`config.mk`:
```
export PLATFORM = ihp-sg13g2
export DESIGN_NAME = calc_exec_fsm_flat
export DESIGN_NICKNAME = d
export VERILOG_FILES = /design/src/rtl/calc_exec_if.sv /design/src/rtl/calc_exec_fsm.sv /design/src/flat_wrapper.sv
export SDC_FILE = /design/constraint.sdc
export NUM_CORES = 1
export LEC_CHECK = 0
export BUFFER_PORTS_ARGS = -buffer_cell sg13g2_buf_2
export CAP_MARGIN = 20
export CORE_UTILIZATION = 34
export CTS_CLUSTER_SIZE = 4
export DETAILED_ROUTE_END_ITERATION = 10
export GPL_TIMING_DRIVEN = 1
export PLACE_DENSITY = 0.49
export SKIP_LAST_GASP = 1
export SYNTH_ARGS = -nofsm -noshare
export SYNTH_HDL_FRONTEND = slang
export SYNTH_SLANG_ARGS = --single-unit
```
`constraint.sdc`:
```
create_clock -name clk -period 2.2 [get_ports clk]
set_input_delay 0.55 -clock clk [delete_from_list [all_inputs] [get_ports clk]]
set_output_delay 0.55 -clock clk [all_outputs]
set_load 0.005 [all_outputs]
```
`src/rtl/calc_exec_if.sv`:
```
`default_nettype none
// ============================================================================
// Module   : calc_exec_if
// Brief    : Operand/button inputs and LED/status outputs of the calculator
//            execution stage, with master (stimulus) and slave (stage) views.
// Revision : 1.0 - initial release
// ============================================================================
interface calc_exec_if #(
    parameter int WIDTH = 16
);
    logic [3:0]       alu_op_n;
    logic [WIDTH-1:0] sw;
    logic             btnd;
    logic             btnu;
    logic [WIDTH-1:0] led;
    logic             ovf;
    logic             op_err;
    logic             done;
    logic             busy;

    modport master (
        output alu_op_n, sw, btnd, btnu,
        input  led, ovf, op_err, done, busy
    );

    modport slave (
        input  alu_op_n, sw, btnd, btnu,
        output led, ovf, op_err, done, busy
    );
endinterface

`default_nettype wire

```
`src/rtl/calc_exec_fsm.sv`:
```
`default_nettype none
// ============================================================================
// Module   : calc_exec_fsm
// Brief    : Calculator execution stage: synchronises btnd/btnu, applies the
//            latched opcode to a signed accumulator, drives LEDs and flags.
//            Optional button debounce filter: define CALC_DEBOUNCE_EN.
// Revision : 1.0 - initial release
// ============================================================================
module calc_exec_fsm #(
    parameter int WIDTH           = 16,
    parameter int SYNC_STAGES     = 2,        // must be >= 2
    parameter int DEBOUNCE_CYCLES = 1000000
) (
    input  wire logic  clk,
    input  wire logic  rst_n,
    calc_exec_if.slave bus
);

    localparam logic [3:0] c_OP_AND  = 4'b0000;
    localparam logic [3:0] c_OP_OR   = 4'b0001;
    localparam logic [3:0] c_OP_ADD  = 4'b0010;
    localparam logic [3:0] c_OP_SUB  = 4'b0110;
    localparam logic [3:0] c_OP_SLT  = 4'b0111;
    localparam logic [3:0] c_OP_XOR  = 4'b1001;
    localparam logic [3:0] c_OP_NOR  = 4'b1010;
    localparam logic [3:0] c_OP_NAND = 4'b1101;

    localparam int c_MSB = WIDTH - 1;

`ifdef CALC_DEBOUNCE_EN
    localparam int c_DB_EN = 1;
`else
    localparam int c_DB_EN = 0;
`endif

    // Cycles after reset until the filtered button levels reflect the real pins
    localparam int c_SETTLE = SYNC_STAGES + c_DB_EN * DEBOUNCE_CYCLES;
    localparam int c_SET_W  = $clog2(c_SETTLE + 1);

    typedef enum logic [1:0] {
        S_IDLE     = 2'd0,
        S_LATCH    = 2'd1,
        S_EXEC     = 2'd2,
        S_WAIT_REL = 2'd3
    } state_t;

    logic [SYNC_STAGES-1:0] r_btnd_sync;
    logic [SYNC_STAGES-1:0] r_btnu_sync;
    logic                   w_btnd_s;
    logic                   w_btnu_s;
    logic [1:0]             w_sync_lvl;
    logic [1:0]             w_filt;
    logic                   w_btnd_f;
    logic                   w_btnu_f;

    logic [c_SET_W-1:0]     r_settle_cnt;
    logic                   r_settled;

    state_t                 r_state;
    logic [3:0]             r_op_q;
    logic [WIDTH-1:0]       r_b_q;
    logic [WIDTH-1:0]       r_acc;
    logic                   r_ovf;
    logic                   r_op_err;
    logic                   r_done;
    logic                   r_busy;
    logic                   r_btnu_d;

    logic [WIDTH-1:0]       w_sum;
    logic [WIDTH-1:0]       w_diff;
    logic [WIDTH-1:0]       w_result;
    logic                   w_ovf;
    logic                   w_valid;

    always_ff @(posedge clk or negedge rst_n) begin
        if (!rst_n) begin
            r_btnd_sync <= '0;
            r_btnu_sync <= '0;
        end else begin
            r_btnd_sync <= {r_btnd_sync[SYNC_STAGES-2:0], bus.btnd};
            r_btnu_sync <= {r_btnu_sync[SYNC_STAGES-2:0], bus.btnu};
        end
    end

    assign w_btnd_s   = r_btnd_sync[SYNC_STAGES-1];
    assign w_btnu_s   = r_btnu_sync[SYNC_STAGES-1];
    assign w_sync_lvl = {w_btnu_s, w_btnd_s};

`ifdef CALC_DEBOUNCE_EN
    localparam int c_DB_W = $clog2(DEBOUNCE_CYCLES + 1);

    for (genvar gi = 0; gi < 2; gi++) begin : g_debounce
        logic [c_DB_W-1:0] r_cnt;
        logic              r_lvl;

        always_ff @(posedge clk or negedge rst_n) begin
            if (!rst_n) begin
                r_cnt <= '0;
                r_lvl <= 1'b0;
            end else if (w_sync_lvl[gi] != r_lvl) begin
                if (r_cnt == c_DB_W'(DEBOUNCE_CYCLES - 1)) begin
                    r_lvl <= w_sync_lvl[gi];
                    r_cnt <= '0;
                end else begin
                    r_cnt <= r_cnt + 1'b1;
                end
            end else begin
                r_cnt <= '0;
            end
        end

        assign w_filt[gi] = r_lvl;
    end
`else
    assign w_filt = w_sync_lvl;
`endif

    assign w_btnd_f = w_filt[0];
    assign w_btnu_f = w_filt[1];

    // Hold WAIT_REL until the synchroniser/filter has been flushed, so a
    // button held across reset release is seen as still pressed.
    always_ff @(posedge clk or negedge rst_n) begin
        if (!rst_n) begin
            r_settle_cnt <= '0;
            r_settled    <= 1'b0;
        end else if (!r_settled) begin
            r_settle_cnt <= r_settle_cnt + 1'b1;
            if (r_settle_cnt == c_SET_W'(c_SETTLE - 1)) begin
                r_settled <= 1'b1;
            end
        end
    end

    assign w_sum  = r_acc + r_b_q;
    assign w_diff = r_acc - r_b_q;

    always_comb begin
        w_valid  = 1'b1;
        w_ovf    = 1'b0;
        w_result = r_acc;
        case (r_op_q)
            c_OP_AND:  w_result = r_acc & r_b_q;
            c_OP_OR:   w_result = r_acc | r_b_q;
            c_OP_ADD: begin
                w_result = w_sum;
                w_ovf    = (r_acc[c_MSB] == r_b_q[c_MSB]) && (w_sum[c_MSB] != r_acc[c_MSB]);
            end
            c_OP_SUB: begin
                w_result = w_diff;
                w_ovf    = (r_acc[c_MSB] != r_b_q[c_MSB]) && (w_diff[c_MSB] != r_acc[c_MSB]);
            end
            c_OP_SLT:  w_result = {{(WIDTH-1){1'b0}}, ($signed(r_acc) < $signed(r_b_q))};
            c_OP_XOR:  w_result = r_acc ^ r_b_q;
            c_OP_NOR:  w_result = ~(r_acc | r_b_q);
            c_OP_NAND: w_result = ~(r_acc & r_b_q);
            default:   w_valid  = 1'b0;
        endcase
    end

    always_ff @(posedge clk or negedge rst_n) begin
        if (!rst_n) begin
            r_state  <= S_WAIT_REL;
            r_op_q   <= '0;
            r_b_q    <= '0;
            r_acc    <= '0;
            r_ovf    <= 1'b0;
            r_op_err <= 1'b0;
            r_done   <= 1'b0;
            r_busy   <= 1'b0;
            r_btnu_d <= 1'b0;
        end else begin
            r_done   <= 1'b0;
            r_btnu_d <= w_btnu_f;
            if (w_btnu_f) begin
                // Clear wins over everything; done marks only its first cycle
                r_acc    <= '0;
                r_ovf    <= 1'b0;
                r_op_err <= 1'b0;
                r_done   <= ~r_btnu_d;
                r_busy   <= 1'b0;
                r_state  <= S_WAIT_REL;
            end else begin
                case (r_state)
                    S_IDLE: begin
                        if (w_btnd_f) begin
                            r_state <= S_LATCH;
                            r_busy  <= 1'b1;
                        end
                    end
                    S_LATCH: begin
                        r_op_q  <= bus.alu_op_n;
                        r_b_q   <= bus.sw;
                        r_busy  <= 1'b1;
                        r_state <= S_EXEC;
                    end
                    S_EXEC: begin
                        if (w_valid) begin
                            r_acc    <= w_result;
                            r_ovf    <= w_ovf;
                            r_op_err <= 1'b0;
                            r_done   <= 1'b1;
                        end else begin
                            r_op_err <= 1'b1;
                        end
                        r_busy  <= 1'b0;
                        r_state <= S_WAIT_REL;
                    end
                    S_WAIT_REL: begin
                        if (r_settled && !w_btnd_f) begin
                            r_state <= S_IDLE;
                        end
                    end
                    default: begin
                        r_busy  <= 1'b0;
                        r_state <= S_WAIT_REL;
                    end
                endcase
            end
        end
    end

    assign bus.led    = r_acc;
    assign bus.ovf    = r_ovf;
    assign bus.op_err = r_op_err;
    assign bus.done   = r_done;
    assign bus.busy   = r_busy;

endmodule

`default_nettype wire

```
`src/flat_wrapper.sv`:
```
// flat-port wrapper written by rule: the top's interface ports become plain ports
module calc_exec_fsm_flat 
#(
    parameter int WIDTH           = 16,
    parameter int SYNC_STAGES     = 2,                       
    parameter int DEBOUNCE_CYCLES = 1000000
)
  (clk, rst_n, bus_alu_op_n, bus_sw, bus_btnd, bus_btnu, bus_led, bus_ovf, bus_op_err, bus_done, bus_busy);
  calc_exec_if #(.WIDTH(WIDTH)) bus_i ();
  input  wire logic clk;
  input  wire logic rst_n;
  input wire logic [$bits(bus_i.alu_op_n)-1:0] bus_alu_op_n;
  input wire logic [$bits(bus_i.sw)-1:0] bus_sw;
  input wire logic [$bits(bus_i.btnd)-1:0] bus_btnd;
  input wire logic [$bits(bus_i.btnu)-1:0] bus_btnu;
  output wire logic [$bits(bus_i.led)-1:0] bus_led;
  output wire logic [$bits(bus_i.ovf)-1:0] bus_ovf;
  output wire logic [$bits(bus_i.op_err)-1:0] bus_op_err;
  output wire logic [$bits(bus_i.done)-1:0] bus_done;
  output wire logic [$bits(bus_i.busy)-1:0] bus_busy;
  assign bus_i.alu_op_n = bus_alu_op_n;
  assign bus_i.sw = bus_sw;
  assign bus_i.btnd = bus_btnd;
  assign bus_i.btnu = bus_btnu;
  assign bus_led = bus_i.led;
  assign bus_ovf = bus_i.ovf;
  assign bus_op_err = bus_i.op_err;
  assign bus_done = bus_i.done;
  assign bus_busy = bus_i.busy;
  calc_exec_fsm #(.WIDTH(WIDTH), .SYNC_STAGES(SYNC_STAGES), .DEBOUNCE_CYCLES(DEBOUNCE_CYCLES)) u_core (.clk(clk), .rst_n(rst_n), .bus(bus_i));
endmodule
```
==> results of run 1 <==
==> cell usage in the layout (no fill, tap or decap) <==
master	n
a21oi_2	3
nor2_1	62
nand3b_1	3
dfrbpq_1	47
a21oi_1	51
inv_1	33
or4_1	7
a21o_1	10
nand2b_1	14
or2_1	2
or3_1	1
nand3_1	14
buf_4	1
nand2_1	72
xnor2_1	25
nand4_1	20
a221oi_1	29
dfrbpq_2	3
xor2_1	13
buf_2	53
nor2b_1	13
buf_1	115
mux2_1	12
nor3_1	18
nand2b_2	2
and3_1	1
nor3_2	1
a22oi_1	18
buf_8	9
o21ai_1	77
nor2_2	2
and2_1	10
==> stage by stage <==
step / instances / power, mW / hold WS [ps] / area [µm²] / setup slack (ps)
global placement: 699 / 3.23 / 185 / 8460 / -22.7
detailed placement: 699 / 3.25 / 186 / 8460 / -78.0
CTS: 733 / 3.90 / 193 / 8870 / 17.9
floorplan: 616 / 2.75 / 184 / 7810 / 167
global route: 741 / 4.21 / 201 / 8960 / -195
finish: 741 / 3.93 / 192 / 8960 / -19.7
==> state kept, by name, summed over array words and instances, names as in the netlist <==
| register | cells |
|---|---|
| u_core.bus.busy | 1 |
| u_core.bus.done | 1 |
| u_core.bus.led | 16 |
| u_core.bus.op_err | 1 |
| u_core.bus.ovf | 1 |
| u_core.r_b_q | 16 |
| u_core.r_btnd_sync | 2 |
| u_core.r_btnu_d | 1 |
| u_core.r_btnu_sync | 2 |
| u_core.r_op_q | 4 |
| u_core.r_settle_cnt | 2 |
| u_core.r_settled | 1 |
| u_core.r_state | 2 |
==> per-layer routing <==
layer	part of all wire (%)	routed length (µm)	GRT usage, %	vias up
Metal3	47	9450	13.3	148
Metal2	49	9850	19.1	2194
Metal4	4.4	894	0.142	0
Metal5	0	0	0	-
Metal1	-	-	-	2445
==> power breakdown <==
group / total [mW] / internal [mW] / switching, mW
combinational: 1.77 / 0.709 / 1.06
clock: 0.572 / 0.310 / 0.262
sequential: 1.59 / 1.45 / 0.141
==> cell type report <==
cell class	instances	area, µm²
inverter	27	147
clock buffer	9	212
fill	1482	13300
sequential	50	2450
timing repair buffer	169	1330
multi-input combinational	480	4780
clock inverter	6	32.7
==> worst max path at each step <==
stage / from / end / slack, ps / cells past startpoint
2_1_floorplan: u_core.bus.led[0] / u_core.bus.ovf / 170 / 13
3_3_place_gp: u_core.bus.led[1] / u_core.bus.led[0] / -20 / 13
3_5_place_dp: u_core.bus.led[0] / u_core.bus.led[0] / -80 / 13
4_1_cts: u_core.bus.led[0] / u_core.bus.led[0] / 20 / 14
5_1_grt: u_core.r_b_q[2] / u_core.bus.led[0] / -200 / 14
6_report: u_core.bus.led[0] / u_core.bus.led[0] / -20 / 15
==> cell usage after synthesis (7+ instances only) <==
cell	instances
a21o_1	10
xor2_1	13
mux2_1	12
xnor2_1	25
nand2b_1	15
dfrbpq_1	50
o21ai_1	77
a22oi_1	18
nor3_1	19
nand2_1	72
nor2_1	64
nor2b_1	13
and2_1	10
or4_1	7
a21oi_1	54
inv_1	27
buf_1	54
nand4_1	20
a221oi_1	29
nand3_1	14
==> what timing repair did <==
item                                    in CTS  in global routing
endpoints found under the setup margin       3                 10
pin swaps                                    7                 27
setup buffers                               19                 10
gates resized for setup                      3                 11
==> worst max-delay path: stages, from the launching register on <==
cell and delay (ps):
dfrbpq_2 190, nand2b_2 110, buf_2 90, a221oi_1 160, a21oi_2 110, nand4_1 70, nand4_1 110, buf_2 110
a221oi_1 210, or4_1 150, nand4_1 100, buf_4 110, o21ai_1 130, a21oi_1 100, a21o_1 130, a221oi_1 170
==> kinds of logic (layout without fill, tap and decap cells) <==
group                  after synthesis  count (layout)  share of synthesized area [%]
AND/OR/NAND/NOR                    242             242                           26.2
XOR/XNOR                            38              38                           7.06
multiplexers                        12              12                           2.79
buffers and inverters               86             211                           7.85
flip-flops                          50              50                           31.4
AO/OA/AOI/OAI                      188             188                           24.7
==> summary.md, run 1 <==
| Metric | Value |
|---|---|
| Chip width | 187 µm |
| Max-cap viol count | 0 |
| WHS Path Cells | 0 |
| Synth top area share | 31.4% |
| CTS sink count | 50 |
| Failing checks | negative setup slack |
| Post-Syn Nets | 640 |
| Post-route ant nets | 0 |
| Unrepaired setup endpoints after global routing | yes |
| Final Critical Period | 2220 ps |
| Share of layout cells above drive strength 1 | 9.99% |
| Cell type with the largest total area after synthesis | dfrbpq_1 |
| Detailed Route Iter0 Violations | 298 |
| Leakage power | 858 nW |
| Slew of the pin with the lowest slew margin | 326 ps |
| Row cnt | 39 |
| GRT Overall Usage | 7.99% |
| Top_reg_cell synth | dfrbpq_1 |
| Fmax | 451 MHz |
| Worst-path maximum fanout | 3 |
| Fin. max-slew vios | 0 |
| Vias | 4787 |
| Total wire length | 20200 µm |
| Area grow syn2layout | 14.7% |
| Setup CP Type | register to register |
| WL/cell | 27.3 µm |
| Slew Limit Headroom | 87.0% |
| IO Count | 44 |
| Worst skew pair latency | 190 ps |
| Initial antenna violation count | 0 |
| ANT cells | 0 |
| Synthesis-stage register bit count | 50 |
| Hold_buf cts | 0 |
| Final core utilization | 40.2% |
| Starting Density | 35.0% |
| First-pass GRT wire length | 31800 µm |
| Die Ht | 187 µm |
| HP Class | register to register |
| Worst setup slack after layout | -19.7 ps |
| Syn Std Cell Area | 7810 µm² |
| Endpoint type of the worst setup path | register |
| R2r setup slk | -20 ps |
| Dominant cells by area after synthesis | dfrbpq_1 (31%), o21ai_1 (8.9%), nand2_1 (6.7%) |
| Yosys warnings | 1 |
| Cell count after synthesis | 616 |
| DP HPWL | 15700 µm |
| IO Port Bufs | 43 |
| Reg2reg end | u_core.bus.led[0] |
| Pre-antenna DRT Iters | 5 |
| Max-fanout violation count | 0 |
| Gpl congestion | 0.484 |
| Gr ovfl total | 0 |
| Critical path required time | 2220 ps |
| Tapcells | 0 |
| Vias per cell | 6.46 |
| CTS tree | built |
| Total negative setup slack | -19.7 ps |
| Worst EP arrival | 2240 ps |
| CTS clk-pin slew, worst paths | 30 ps |
| Synthesized area per cell | 12.7 µm² |
| Pin count of the biggest net entering global routing | 9 |
| Register area share after synthesis | 31.4% |
| Period utilization | 101% |
| Final setup viols | 1 |
| Final #Nets | 761 |
| H-tree levels | 3 |
| Outcome | finished with violations |
| Hold Path Origin | u_core.r_btnu_sync[0] |
| Hold Path End | u_core.r_btnu_sync[1] |
| Crit Reg-Reg Startpoint | u_core.bus.led[0] |
| Vias in the first global route | 4833 |
| Core area | 22300 µm² |
| Hold Fails Final Rpt | 0 |
| # DRC | 0 |
| VDD IR-drop max | 4.49 mV |
| R2R depth | 15 |
| CTS Buffer Depth | 2 |
| CP Launch Type | register |
| CTS root buffer | buf_8 |
| Die area | 34800 µm² |
| CTS Buf Count | 9 |
| Pwr Density | 439 nW/µm² |
| Clk_skew | 5.17 ps |
| Yosys cell types | 27 |
Power figures use the tool's default switching activity.
==> run 2: changes to the inputs <==
==> constraint.sdc (replaced) <==
create_clock -name clk -period 2.8 [get_ports clk]
set_input_delay 0.7 -clock clk [delete_from_list [all_inputs] [get_ports clk]]
set_output_delay 0.7 -clock clk [all_outputs]
set_load 0.005 [all_outputs]
==> run 2 against run 1 <==
Effect of this change: the flow now finishes without violations; combinational power down 31%; final area is 6.1% lower; wire length down 4.6%; worst hold slack improved by 3.3 ps; fmax decreased by 7.9%; total power down 25%; count of clock-buffer cells in the layout is the same; sequential power is 20% lower; register-to-register slack improved by 410 ps; global-route usage fell by 0.38 points; critical path depth decreased by 3; largest power group is now sequential cells; highest routed layer unchanged.
==> summary.md, run 2 (synthesis gave the netlist of run 1 again) <==
| Metric | Value |
|---|---|
| Outcome | complete, no violations |
| Detailed Route Iter0 Violations | 393 (+32%) |
| H-tree levels | 3 (unchanged) |
| Hold Path End | u_core.r_btnd_sync[1] |
| GRT Overall Usage | 7.62% (-0.38 points) |
| PostCTS Resize Cnt | 0 (-3) |
| Starting Density | 35.0% (unchanged) |
| CTS sink count | 50 (unchanged) |
| Max-fanout violation count | 0 (unchanged) |
| Share of layout cells above drive strength 1 | 8.32% (-1.7 points) |
| Critical path required time | 2860 ps (+640 ps) |
| Setup CP Type | register to register |
| Vias in the first global route | 4512 (-6.6%) |
| Post-route ant nets | 0 (unchanged) |
| Vias | 4592 (-4.1%) |
| Clk_skew | 5.37 ps (+0.207 ps) |
| Most frequent cells in the layout | o21ai_1 (77), nand2_1 (72), nor2_1 (64) |
| Slew Limit Headroom | 76.0% (-11 points) |
| Crit Reg-Reg Startpoint | u_core.bus.led[0] |
| Tapcells | 0 (unchanged) |
| Hold Path Origin | u_core.r_btnd_sync[0] |
| Chip width | 187 µm (unchanged) |
| Fin. max-slew vios | 0 (unchanged) |
| VDD IR-drop max | 11.7 mV (+160%) |
| Unrepaired setup endpoints after global routing | no |
| Final Critical Period | 2410 ps (+191 ps) |
| Row cnt | 39 (unchanged) |
| WHS Path Cells | 0 (unchanged) |
| Placed Instance Area | 8170 µm² (-3.5%) |
| Core area | 22300 µm² (unchanged) |
| Endpoint type of the worst setup path | register |
| Post-route insts no fill | 673 (-9.2%) |
| ANT cells | 0 (unchanged) |
| Total Power Consumption | 2.95 mW (-25%) |
| Post-CTS setup buffers | 0 (-19) |
| Area grow syn2layout | 7.69% |
| CTS root buffer | buf_8 |
| Fmax | 415 MHz (-7.9%) |
| Die Ht | 187 µm (unchanged) |
| IO Count | 44 (unchanged) |
| Most common cell after layout, fill and taps aside | o21ai_1 |
| Hold_buf cts | 0 (unchanged) |
| Slew of the pin with the lowest slew margin | 602 ps (+276 ps) |
| R2R depth | 12 (-3) |
| CTS tree | built |
| Uppermost layer routed | Metal4 |
| DR WL Metal4 | 870 µm (-2.7%) |
| Vias per cell | 6.82 (+5.6%) |
| Final #Nets | 693 (-8.9%) |
| Gr ovfl total | 0 (unchanged) |
| HP Class | register to register |
| Leakage power | 891 nW (+3.8%) |
| Reg2reg end | u_core.bus.ovf |
| CP Launch Type | register |
| Total wire length | 19300 µm (-4.6%) |
| CTS clk-pin slew, worst paths | 30 ps (about the same) |
| Worst skew pair latency | 190 ps (about the same) |
| Initial antenna violation count | 0 (unchanged) |
| Pre-antenna DRT Iters | 4 (-1) |
| DP HPWL | 14900 µm (-5.1%) |
| Final setup viols | 0 (-1) |
| Pwr Density | 351 nW/µm² (-20%) |
| WL/cell | 28.6 µm (+5.0%) |
| Hold Fails Final Rpt | 0 (unchanged) |
| # DRC | 0 (unchanged) |
| First-pass GRT wire length | 30200 µm (-5.1%) |
| Die area | 34800 µm² (unchanged) |
| R2r setup slk | 390 ps (+410 ps) |
| Pin count of the biggest net entering global routing | 9 (unchanged) |
| Gpl congestion | 0.473 (-2.2%) |
| Total negative setup slack | 0 ps (+19.7 ps) |
| Max-cap viol count | 0 (unchanged) |
| IO Port Bufs | 43 (unchanged) |
| Post-Layout Inst Area | 8410 µm² (-6.1%) |
| Routed wl Metal3 | 9090 µm (-3.8%) |
| Worst EP arrival | 2480 ps (+240 ps) |
| Period utilization | 86.1% (-15 points) |
| Placed insts | 658 (-5.9%) |
| Worst-path maximum fanout | 8 (+5) |
| Metal2 Routed Length | 9300 µm (-5.6%) |
| Final core utilization | 37.7% (-2.5 points) |
| CTS Buf Count | 9 (unchanged) |
| CTS Buffer Depth | 2 (unchanged) |
## run 2: changes by cell type in the layout (fill, tap and decap cells not counted), moves of 2 or more
cell | previous run | this run
a21oi_1 | 51 | 54
dfrbpq_1 | 47 | 50
buf_1 | 115 | 55
nor2_1 | 62 | 64
nor2_2 | 2 | 0
dfrbpq_2 | 3 | 0
buf_2 | 53 | 45
a21oi_2 | 3 | 0
## run 2: layout make-up
type                       instances  area, µm²
clock inverter                     6       32.7
multi-input combinational        480       4750
inverter                          27        147
sequential                        50       2450
clock buffer                       9        212
timing repair buffer             101        822
fill                            1494      13900
## run 2: power by group
part / total, mW / internal (mW) / switching (mW)
registers: 1.27 / 1.14 / 0.127
clock network: 0.452 / 0.243 / 0.208
logic: 1.23 / 0.465 / 0.766
## run 2: how the worst max path moves through the flow
stage                      start             end  slack (ps)
2_1_floorplan  u_core.bus.led[0]  u_core.bus.ovf         770
3_3_place_gp   u_core.bus.led[0]  u_core.bus.ovf         450
3_5_place_dp   u_core.bus.led[0]  u_core.bus.ovf         390
4_1_cts        u_core.bus.led[0]  u_core.bus.ovf         380
5_1_grt        u_core.bus.led[0]  u_core.bus.ovf          50
6_report       u_core.bus.led[0]  u_core.bus.ovf         390
## run 2: metal layers
metal / up-vias / global-route usage [%]
Metal3: 143 / 12.7
Metal4: 0 / 0.476
Metal1: 2306 / -
Metal2: 2143 / 17.8
Metal5: - / 0
## run 2: worst max-delay path: stages (launching register included)
cell	delay (ps)
dfrbpq_1	240
nand2b_2	160
o21ai_1	170
a21oi_1	150
nand4_1	80
nand4_1	220
a221oi_1	270
or4_1	160
nand4_1	250
nor3_1	210
mux2_1	200
a21o_1	120
a21oi_1	60
## run 2: stage by stage
stage / worst slack [ps] / hold WS, ps
floorplan: 767 / 184
global placement: 454 / 184
detailed placement: 390 / 185
CTS: 382 / 194
global route: 48.7 / 200
finish: 389 / 195
==> run 3: changes to the inputs <==
--- a/config.mk
+++ b/config.mk
@@ -7,11 +7,13 @@
 export LEC_CHECK = 0
 export BUFFER_PORTS_ARGS = -buffer_cell sg13g2_buf_2
 export CAP_MARGIN = 20
-export CORE_UTILIZATION = 34
+export CELL_PAD_IN_SITES_DETAIL_PLACEMENT = 2
+export CELL_PAD_IN_SITES_GLOBAL_PLACEMENT = 2
+export CORE_UTILIZATION = 41
 export CTS_CLUSTER_SIZE = 4
 export DETAILED_ROUTE_END_ITERATION = 10
 export GPL_TIMING_DRIVEN = 1
-export PLACE_DENSITY = 0.49
+export PLACE_DENSITY = 0.92
 export SKIP_LAST_GASP = 1
 export SYNTH_ARGS = -nofsm -noshare
 export SYNTH_HDL_FRONTEND = slang
==> run 3 against run 2 <==
Effect of this change: die area fell by 14%; worst setup slack got worse by 99 ps; sequential share of layout area rose by 0.34 points; total power fell by 2.4%; wire length rose by 14%; first-iteration DRC count fell by 31%; fmax fell by 3.9%; global-route usage rose by 2.3 points; largest power group is now combinational cells; critical path type unchanged; register-to-register slack got worse by 99 ps; final area fell by 1.1%; final cell count fell by 0.15%; clock skew rose by 7.6 ps.
==> summary.md, run 3 (synthesis gave the netlist of run 1 again) <==
| Metric | Value |
|---|---|
| Vias | 4765 (+3.8%) |
| IO Count | 44 (unchanged) |
| Starting Density | 41.7% (+6.6 points) |
| PostCTS Resize Cnt | 0 (unchanged) |
| Worst-path maximum fanout | 8 (unchanged) |
| Final core utilization | 44.4% (+6.6 points) |
| Most common cell after layout, fill and taps aside | o21ai_1 |
| CTS Buf Count | 9 (unchanged) |
| Cell family with most CP delay | simple AND/OR/NAND/NOR gates |
| Endpoint type of the worst setup path | register |
| CTS Buffer Depth | 2 (unchanged) |
| Placed insts | 657 (-0.15%) |
| Die area | 29900 µm² (-14%) |
| Clk_skew | 13.0 ps (+7.59 ps) |
| CTS sink count | 50 (unchanged) |
| H-tree levels | 3 (unchanged) |
| Die Ht | 173 µm (-7.3%) |
| Fill cells | 1321 (-12%) |
| Final #Nets | 692 (-0.14%) |
| Total wire length | 21900 µm (+14%) |
| Slew of the pin with the lowest slew margin | 583 ps (-18.7 ps) |
| Row cnt | 36 (-7.7%) |
| WL/cell | 32.6 µm (+14%) |
| Hold Slack | 199 ps (+4.39 ps) |
| First-pass GRT wire length | 34700 µm (+15%) |
| IO Port Bufs | 43 (unchanged) |
| Vias per cell | 7.09 (+3.9%) |
| Period utilization | 89.6% (+3.5 points) |
| HP Class | register to register |
| Worst setup slack after layout | 290 ps (-98.8 ps) |
| Max-fanout violation count | 0 (unchanged) |
| Total negative setup slack | 0 ps (unchanged) |
| Post-route ant nets | 0 (unchanged) |
| Post-Layout Inst Area | 8320 µm² (-1.1%) |
| CTS tree | built |
| Core area | 18700 µm² (-16%) |
| Hold_buf cts | 0 (unchanged) |
| Max-cap viol count | 0 (unchanged) |
| Chip width | 173 µm (-7.3%) |
| ANT cells | 0 (unchanged) |
| Buf/Inv on CP | 0 (unchanged) |
| Slew Limit Headroom | 76.7% (+0.74 points) |
| Fmax | 398 MHz (-3.9%) |
| CP Launch Type | register |
| Pre-antenna DRT Iters | 4 (unchanged) |
| GRT Overall Usage | 9.90% (+2.3 points) |
| Detailed Route Iter0 Violations | 271 (-31%) |
| Worst skew pair latency | 260 ps (+70 ps) |
| Gr ovfl total | 0 (unchanged) |
| Outcome | complete, no violations |
| Tapcells | 0 (unchanged) |
| Crit path largest cell delay | 300 ps (+30 ps) |
| Critical path required time | 2930 ps (+70 ps) |
| Post-route insts no fill | 672 (-0.15%) |
| CTS clk-pin slew, worst paths | 60 ps (+30 ps) |
| Share of layout cells above drive strength 1 | 8.18% (-0.14 points) |
| Vias in the first global route | 4950 (+9.7%) |
| Pwr Density | 346 nW/µm² (-1.2%) |
| Critical-path cell list | nand2b_2 -> o21ai_1 -> a21oi_1 -> nand4_1 -> nand4_1 -> a221oi_1 -> or4_1 -> nand4_1 -> nor3_1 -> mux2_1 -> a21o_1 -> a21oi_1 |
| Gpl congestion | 0.479 (+1.1%) |
| Setup CP Type | register to register |
| Leakage power | 665 nW (-25%) |
| CTS root buffer | buf_4 |
| Area grow syn2layout | 6.46% |
| Initial antenna violation count | 0 (unchanged) |
| Critical path's slowest cell | a221oi_1 |
| Final Critical Period | 2510 ps (+98.8 ps) |
| Pre-CTS setup slack | 346 ps (-44.7 ps) |
| Worst EP arrival | 2640 ps (+160 ps) |
| Unrepaired setup endpoints after global routing | no |
| Total Power Consumption | 2.88 mW (-2.4%) |
| Critical path's most frequent cell | nand4_1 |
| Post-CTS setup buffers | 0 (unchanged) |
| Most frequent cells in the layout | o21ai_1 (77), nand2_1 (72), nor2_1 (64) |
| VDD IR-drop max | 6.01 mV (-48%) |
| Fin. max-slew vios | 0 (unchanged) |
| DP HPWL | 17100 µm (+15%) |
| Final setup viols | 0 (unchanged) |
| Pin count of the biggest net entering global routing | 9 (unchanged) |
| # DRC | 0 (unchanged) |
| Placed Instance Area | 8150 µm² (-0.18%) |
| Hold Fails Final Rpt | 0 (unchanged) |
-- run 3: layer usage --
metal | GRT usage [%] | vias to the layer above | wire length (µm)
Metal2 | 25.8 | 2320 | 11800
Metal3 | 14.5 | 143 | 9260
Metal4 | 0.674 | 0 | 853
Metal5 | 0 | - | 0
Metal1 | - | 2302 | -
-- run 3: power by group --
| group | switching, mW | internal (mW) |
|---|---|---|
| sequential | 0.129 | 1.13 |
| clock | 0.181 | 0.125 |
| combinational | 0.844 | 0.466 |
| total | 1.15 | 1.73 |
-- run 3: final cells by class --
cell class                 instances  area (µm²)  area share, %
sequential                        50        2450           29.5
clock buffer                       9         131           1.57
inverter                          27         147           1.77
multi-input combinational        480        4750           57.1
timing repair buffer             100         807           9.71
clock inverter                     6        32.7          0.393
-- run 3: final timing paths --
check	startpoint	slack [ps]	to	cells after the start
max	u_core.bus.led[0]	290	u_core.bus.ovf	12
min	u_core.r_btnu_sync[0]	200	u_core.r_btnu_sync[1]	0
max reg2reg	u_core.bus.led[0]	290	u_core.bus.ovf	12
min reg2reg	u_core.r_btnu_sync[0]	200	u_core.r_btnu_sync[1]	0
max in group asynchronous	rst_n	1500	u_core.r_b_q[6]	4
min in group asynchronous	rst_n	660	u_core.r_btnu_sync[0]	1
-- run 3: worst register-to-register path, delay by kind of cell, from the launching register on --
kind             cells  stage delay (ps)
AND/OR/NAND/NOR      6             1110
AO/OA/AOI/OAI        5              800
flip-flops           1              260
multiplexers         1              210
